<file path="config.mk">
export PLATFORM = ihp-sg13g2
export DESIGN_NAME = hrange_gen
export DESIGN_NICKNAME = d
export VERILOG_FILES = /design/src/rtl/hrange_gen.sv
export SDC_FILE = /design/constraint.sdc
export NUM_CORES = 1
export LEC_CHECK = 0
export ABC_AREA = 1
export BUFFER_PORTS_ARGS = -buffer_cell sg13g2_buf_4
export CAP_MARGIN = 20
export CORE_MARGIN = 17
export CORE_UTILIZATION = 65
export CTS_BUF_LIST = sg13g2_buf_8
export DETAILED_ROUTE_END_ITERATION = 10
export PLACE_DENSITY = 0.92
export SYNTH_ARGS = -nofsm -noshare
export SYNTH_HDL_FRONTEND = slang
export SYNTH_SLANG_ARGS = --single-unit
</file>
<file path="constraint.sdc">
create_clock -name _clock -period 8.53 [get_ports _clock]
set_clock_uncertainty 0.2 [all_clocks]
set_input_delay 1.706 -clock _clock [delete_from_list [all_inputs] [get_ports _clock]]
set_output_delay 1.706 -clock _clock [all_outputs]
set_load 0.02 [all_outputs]
</file>
<file path="src/rtl/hrange_gen.sv">
// hrange_gen: ready/valid generator for range(base, limit, step), LANES values per beat.
// Lane k of a beat carries cursor + k*step. A mask marks the lanes that are still in range.
// The beat whose following value falls out of range carries _last.
// Optional build macro HRANGE_GEN_OVF_CHECK_EN: lane values are compared unwrapped in
// wider arithmetic, so a value that overflows WIDTH ends the sequence instead of wrapping.
module hrange_gen #(
  parameter int unsigned WIDTH = 32,
  parameter int unsigned LANES = 1
) (
  input  logic                    _clock,
  input  logic                    _reset_n,
  input  logic                    _start,
  input  logic signed [WIDTH-1:0] base,
  input  logic signed [WIDTH-1:0] limit,
  input  logic signed [WIDTH-1:0] step,
  input  logic                    _ready,
  output logic                    _valid,
  output logic [LANES*WIDTH-1:0]  _out0,
  output logic [LANES-1:0]        _mask,
  output logic                    _last,
  output logic                    _done
);

  // Wide enough to hold cursor + LANES*step without loss for any LANES up to 8.
  localparam int unsigned EW = WIDTH + 1 + $clog2(LANES);

  typedef enum logic [0:0] {StDone, StRun} state_e;

  state_e                  state_q, state_d;
  logic signed [WIDTH-1:0] cur_q, cur_d;
  logic signed [WIDTH-1:0] lim_q, lim_d;
  logic signed [WIDTH-1:0] step_q, step_d;
  logic signed [WIDTH-1:0] stepn_q, stepn_d;

  logic signed [EW-1:0]    lim_x;
  logic signed [EW-1:0]    lv;
  logic                    dir_pos, dir_neg;
  logic                    run;
  logic [LANES:0]          m;
  logic [LANES*WIDTH-1:0]  lanes_v;
  logic                    start_pos, start_neg, start_ok;

  // Value of lane k, sign-extended to EW bits (wrapped to WIDTH unless overflow checking).
  function automatic logic signed [EW-1:0] lane_val(input logic signed [WIDTH-1:0] cur,
                                                    input logic signed [WIDTH-1:0] stp,
                                                    input int unsigned k);
`ifdef HRANGE_GEN_OVF_CHECK_EN
    logic signed [EW-1:0] cx;
    logic signed [EW-1:0] sx;
    cx = {{(EW-WIDTH){cur[WIDTH-1]}}, cur};
    sx = {{(EW-WIDTH){stp[WIDTH-1]}}, stp};
    return cx + sx * $signed(EW'(k));
`else
    logic signed [WIDTH-1:0] w;
    w = cur + stp * $signed(WIDTH'(k));
    return {{(EW-WIDTH){w[WIDTH-1]}}, w};
`endif
  endfunction

  function automatic logic in_range(input logic signed [EW-1:0] v,
                                    input logic signed [EW-1:0] lx,
                                    input logic pos,
                                    input logic neg);
    return pos ? (v < lx) : (neg && (v > lx));
  endfunction

  // Lane values and the cumulative in-range mask; m[LANES] is the value after the beat.
  always_comb begin
    lim_x   = {{(EW-WIDTH){lim_q[WIDTH-1]}}, lim_q};
    dir_pos = !step_q[WIDTH-1] && (|step_q);
    dir_neg = step_q[WIDTH-1];
    run     = 1'b1;
    m       = '0;
    lanes_v = '0;
    lv      = '0;
    for (int unsigned k = 0; k < LANES; k++) begin
      lv   = lane_val(cur_q, step_q, k);
      run  = run & in_range(lv, lim_x, dir_pos, dir_neg);
      m[k] = run;
      lanes_v[k*WIDTH +: WIDTH] = run ? lv[WIDTH-1:0] : '0;
    end
    lv       = lane_val(cur_q, step_q, LANES);
    m[LANES] = run & in_range(lv, lim_x, dir_pos, dir_neg);
  end

  // Start-time emptiness check on the raw inputs; step==0 counts as empty.
  always_comb begin
    start_pos = !step[WIDTH-1] && (|step);
    start_neg = step[WIDTH-1];
    start_ok  = start_pos ? (base < limit) : (start_neg && (base > limit));
  end

  // Next state: _start wins over any handshake; accepting the _last beat finishes.
  always_comb begin
    state_d = state_q;
    cur_d   = cur_q;
    lim_d   = lim_q;
    step_d  = step_q;
    stepn_d = stepn_q;
    if (_start) begin
      cur_d   = base;
      lim_d   = limit;
      step_d  = step;
      stepn_d = step * $signed(WIDTH'(LANES));
      state_d = start_ok ? StRun : StDone;
    end else begin
      unique case (state_q)
        StRun: begin
          if (_ready) begin
            if (!m[LANES]) state_d = StDone;
            else           cur_d   = cur_q + stepn_q;
          end
        end
        default: ;
      endcase
    end
  end

  // State and sequence registers.
  always_ff @(posedge _clock or negedge _reset_n) begin
    if (!_reset_n) begin
      state_q <= StDone;
      cur_q   <= '0;
      lim_q   <= '0;
      step_q  <= '0;
      stepn_q <= '0;
    end else begin
      state_q <= state_d;
      cur_q   <= cur_d;
      lim_q   <= lim_d;
      step_q  <= step_d;
      stepn_q <= stepn_d;
    end
  end

  // Beat outputs are zero whenever no beat is presented.
  always_comb begin
    _valid = (state_q == StRun);
    _done  = (state_q == StDone);
    _out0  = _valid ? lanes_v : '0;
    _mask  = _valid ? m[LANES-1:0] : '0;
    _last  = _valid && !m[LANES];
  end

endmodule
</file>
Word level (Yosys, flattened, before mapping)

Index checks and enable logic that the tools add are counted.

Bits in registers: 97
Bits in latches: 0
Memory bits (writable): 0
ROM bits: 0
Bits of input ports: 100
Output and inout port bits: 36
Logic and storage cells: 43
Memories: 0

$add $sub $neg: 1
Multipliers: 0
Divide/modulo/power cells: 0
$lt $le $gt $ge: 6
Equal/unequal tests: 0
Shifts and indexed selects: 0
Mux-type cells: 15
Bitwise logic cells: 2
Reductions and logical operators: 15

Operator list:

| operator            | number |
|---|---|
| $mux W32            | 6 |
| $gt A32 B32 Y1      | 3 |
| $lt A32 B32 Y1      | 3 |
| $reduce_or A32 Y1   | 2 |
| $add A32 B32 Y32    | 1 |
| $mux W1             | 9 |
| $logic_and A1 B1 Y1 | 6 |
| $reduce_bool A2 Y1  | 3 |
| $logic_not A1 Y1    | 3 |
| $reduce_and A3 Y1   | 1 |
| $and A1 B1 Y1       | 1 |
| $not A1 Y1          | 1 |

Logic depth before layout (Yosys ltp)

Word-level depth: 9
Mapped depth: 47
Depth with buffers taken out: 44

Least setup slack after synthesis

OpenSTA, ideal clock, no wires.

Path type: register to output
From: reg stepn_q[0] (netlist name)
To: out _last
Arrival: 2.548 ns
Data required time: 6.624 ns
Setup slack: 4.076 ns
Stages on the path, launching flop included: 38
Buffers on the path: 0
Cell sequence: dfrbpq_1 > nand2_2 > o21ai_1 > nand2_2 > nand2_2 > nand3_1 > nand2_2 > nand3_1 > nand2_2 > nand3_1 > nand2_2 > nand3_1 > nand2_2 > nand2_2 > nand2_2 > nand2_2 > nand2_2 > nand2_2 > [... 2 more ...] > nand2_2 > nand2_2 > nand2_2 > nand2_2 > nand2_2 > xor2_1 > nor2_1 > nor2_2 > nand2_1 > nor3_2 > nand2_1 > nor2_2 > nor2b_2 > nand2_2 > nand2_2 > nand3_1 > nand3_1 > and2_1

RTL lines:

| what      | RTL line | text |
|---|---|---|
| to (decl) | 20       | `output logic _last,` |

==> run metrics <==
effective utilization at floorplan=66.9%; #FFs+latches synth=97; leading cell types in the layout, fill and taps excluded=nand2_1 (250), inv_1 (219), buf_4 (135); most common cell type on the critical path=nand2_2; Cell Count Post-Placement=1428; minimum period implied by the final worst setup slack=5.25 ns; beginning of the worst register-to-register path=stepn_q[0]$_DFFE_PN0P_; routability congestion estimate from global placement=0.542; dominant combinational cell family by area after synthesis=simple AND/OR/NAND/NOR gates; Critical Path RT=6.62 ns; Top-Level Pins=136; number of antenna cells inserted=0; startpoint type of the worst setup path=flop; CTS H-tree lvls=4; Hold Buf Count CTS=0; post-synthesis mux area share=1.31%; number of sinks driven by the clock tree=97; R2R Setup Slk=4.25 ns; number of standard-cell rows in the floorplan=39; end point of the critical path=_last; summed negative setup slack over all endpoints=0 ns; aggregate global routing overflow=0; number of max-fanout violations in the final report=1; worst-path fanout max=4; wire length after detailed routing=35400 um; failing checks=fanout limit; CP max stage delay=0.23 ns; power density over the cells=104 mW/mm2; number of nets in the final layout=1547; family with the most delay on the worst path=simple AND/OR/NAND/NOR gates; post-CTS setup buffer count=0; Chip Width=185 um; critical path launch point=stepn_q[0]$_DFFE_PN0P_; final-report max-slew violation count=0; capture point of the worst reg-to-reg path=cur_q[5]$_DFFE_PN0P_; Max Cap Viol=0; xor/xnor cell area share of the yosys netlist=3.60%; count of input and output buffers=135; capturing element type of the critical path=output port; area fraction in compound gates after synthesis=12.9%; leading cell type in the layout, fill and taps excluded=nand2_1; average via count per standard cell=6.12; final setup violation count=0; non-filler cells in the finished layout=1460; actual transition at the worst max-transition pin=0.394 ns; Worst EP arrival=3.34 ns; result of the run=finished, violations left; number of buffers added by the clock tree synthesis step=17; Hold/Removal Path Class=reg -> reg; final cycle utilization of the critical path=61.6%; RSZ-0062 raised after global routing=false; highest ir drop seen on vdd=2440 uV; Post-CTS Resized=0; Netlist Area Pre-Place=0.0149 mm2; violation count after the first detailed-routing iteration=737; maximum clock frequency=190 MHz; area growth from synthesis to layout=15.8%; TritonRoute pass-1 iters=5; syn nets=1367; initial antenna violation count=0; path type of the worst setup path=reg -> out; first-pass GRT wire length=55400 um; critical path's slowest cell=dfrbpq_1; post-synthesis simple-gate area fraction=39.0%; number of tapcells=0; buffer and inverter count on the worst path=2; via total after detailed routing=8935; DP HPWL=30000 um; Reg2Reg Depth=44; leakage power=0.430 uW; global-route total usage across every layer=13.9%; fraction of final layout cells with drive strength greater than 1=20.3%; clk buf depth=2; synthesized instance count=1267; via count of the first global-routing pass=8680; synthesized area per cell=11.8 um2; worst skew pair latency=0.24 ns; DIE HEIGHT=185 um; clock transition at the registers of the reported paths=0.03 ns; average routed wire per standard cell=24.2 um; TritonCTS clock tree=built; sequential fraction of the synthesis area=31.9%; Levels on crit path=41; Rel. slew slack=84.3%; Final Hold Vio Count=0; die outline area=0.0344 mm2; pin count of the biggest net entering global routing=17; Antenna Nets Post-Route=0; core occupancy in the finished layout=77.5%; buffer cell driving the clock tree root=buf_8; Yosys warning count=1; Core Box Area=0.0223 mm2; remaining design rule violation count=0; number of unique standard cell types used by synthesis=38
[through the flow]
stage	hold slack, ns	setup WS, ns	total power [uW]	instance area, um2
finish	0.134	3.28	1810	17300
global route	0.146	2.89	1910	17300
CTS	0.129	3.35	1790	17300
detailed placement	0.120	3.65	1510	16800
global placement	0.123	3.78	1490	16800
floorplan	0.0914	4.08	1310	14900
[layout make-up]
type / count / area (um2)
Clock buffer: 17 / 401
Inverter: 211 / 1160
Fill cell: 1032 / 5010
Timing Repair Buffer: 197 / 2410
Sequential cell: 97 / 4750
Multi-Input combinational cell: 923 / 8470
Clock inverter: 15 / 81.6
[worst reg2reg max path, delay by kind of cell (launching register included)]
family	cells	stage delay [ns]
compound gates	1	0.10
simple gates	40	3.02
flops	1	0.23
buf+inv	3	0.66
[report_power, final]
part | switching, uW | internal [uW]
registers | 58.1 | 708
clock network | 126 | 151
logic | 473 | 291
[worst min-delay path by stage]
stage	start	end	slack (ns)	cells after the start
after floorplan	stepn_q[3]$_DFFE_PN0P_	stepn_q[3]$_DFFE_PN0P_	0.09	2
after global placement	stepn_q[3]$_DFFE_PN0P_	stepn_q[3]$_DFFE_PN0P_	0.12	2
after detailed placement	stepn_q[6]$_DFFE_PN0P_	stepn_q[6]$_DFFE_PN0P_	0.12	2
after CTS	stepn_q[6]$_DFFE_PN0P_	stepn_q[6]$_DFFE_PN0P_	0.13	2
after global routing	stepn_q[6]$_DFFE_PN0P_	stepn_q[6]$_DFFE_PN0P_	0.15	2
final	stepn_q[6]$_DFFE_PN0P_	stepn_q[6]$_DFFE_PN0P_	0.13	2
[cells in the mapped netlist (all sizes together)]
library cell / number / area (um2)
nor3: 15 / 143
nand3b: 9 / 114
nor2: 129 / 958
a21o: 1 / 12.7
and2: 7 / 63.5
nand2: 369 / 3110
nand2b: 17 / 154
o21ai: 105 / 953
mux2: 10 / 196
nor2b: 18 / 167
nor4: 20 / 229
and3: 1 / 12.7
a22oi: 40 / 434
xnor2: 25 / 363
dlygate4sd2: 1 / 14.5
nand4: 16 / 174
a21oi: 52 / 477
buf: 35 / 513
or4: 3 / 43.5
inv: 211 / 1160
xor2: 12 / 174
and4: 1 / 14.5
nand3: 70 / 635
dfrbpq: 97 / 4750
a221oi: 3 / 43.5
[layer usage]
| layer | track usage (%) | vias up | routed length [um] |
|---|---|---|---|
| Metal5 | 0 | - | 158 |
| Metal4 | 0.557 | 14 | 2470 |
| Metal3 | 22.0 | 457 | 15500 |
| Metal2 | 34.2 | 3962 | 17300 |
| Metal1 | - | 4502 | - |
[kinds of logic (layout without fill, tap and decap cells)]
| kind of cell | Yosys count | in the layout |
|---|---|---|
| multiplexers | 10 | 10 |
| buffers and inverters | 247 | 440 |
| AO/OA/AOI/OAI | 201 | 201 |
| XOR/XNOR | 37 | 37 |
| AND/OR/NAND/NOR | 675 | 675 |
| flip-flops | 97 | 97 |
[flip-flops by register name, summed over array words and instances, names as in the netlist]
name     flops
cur_q       32
lim_q       32
stepn_q     32
_valid       1
Power figures use the tool's default switching activity.
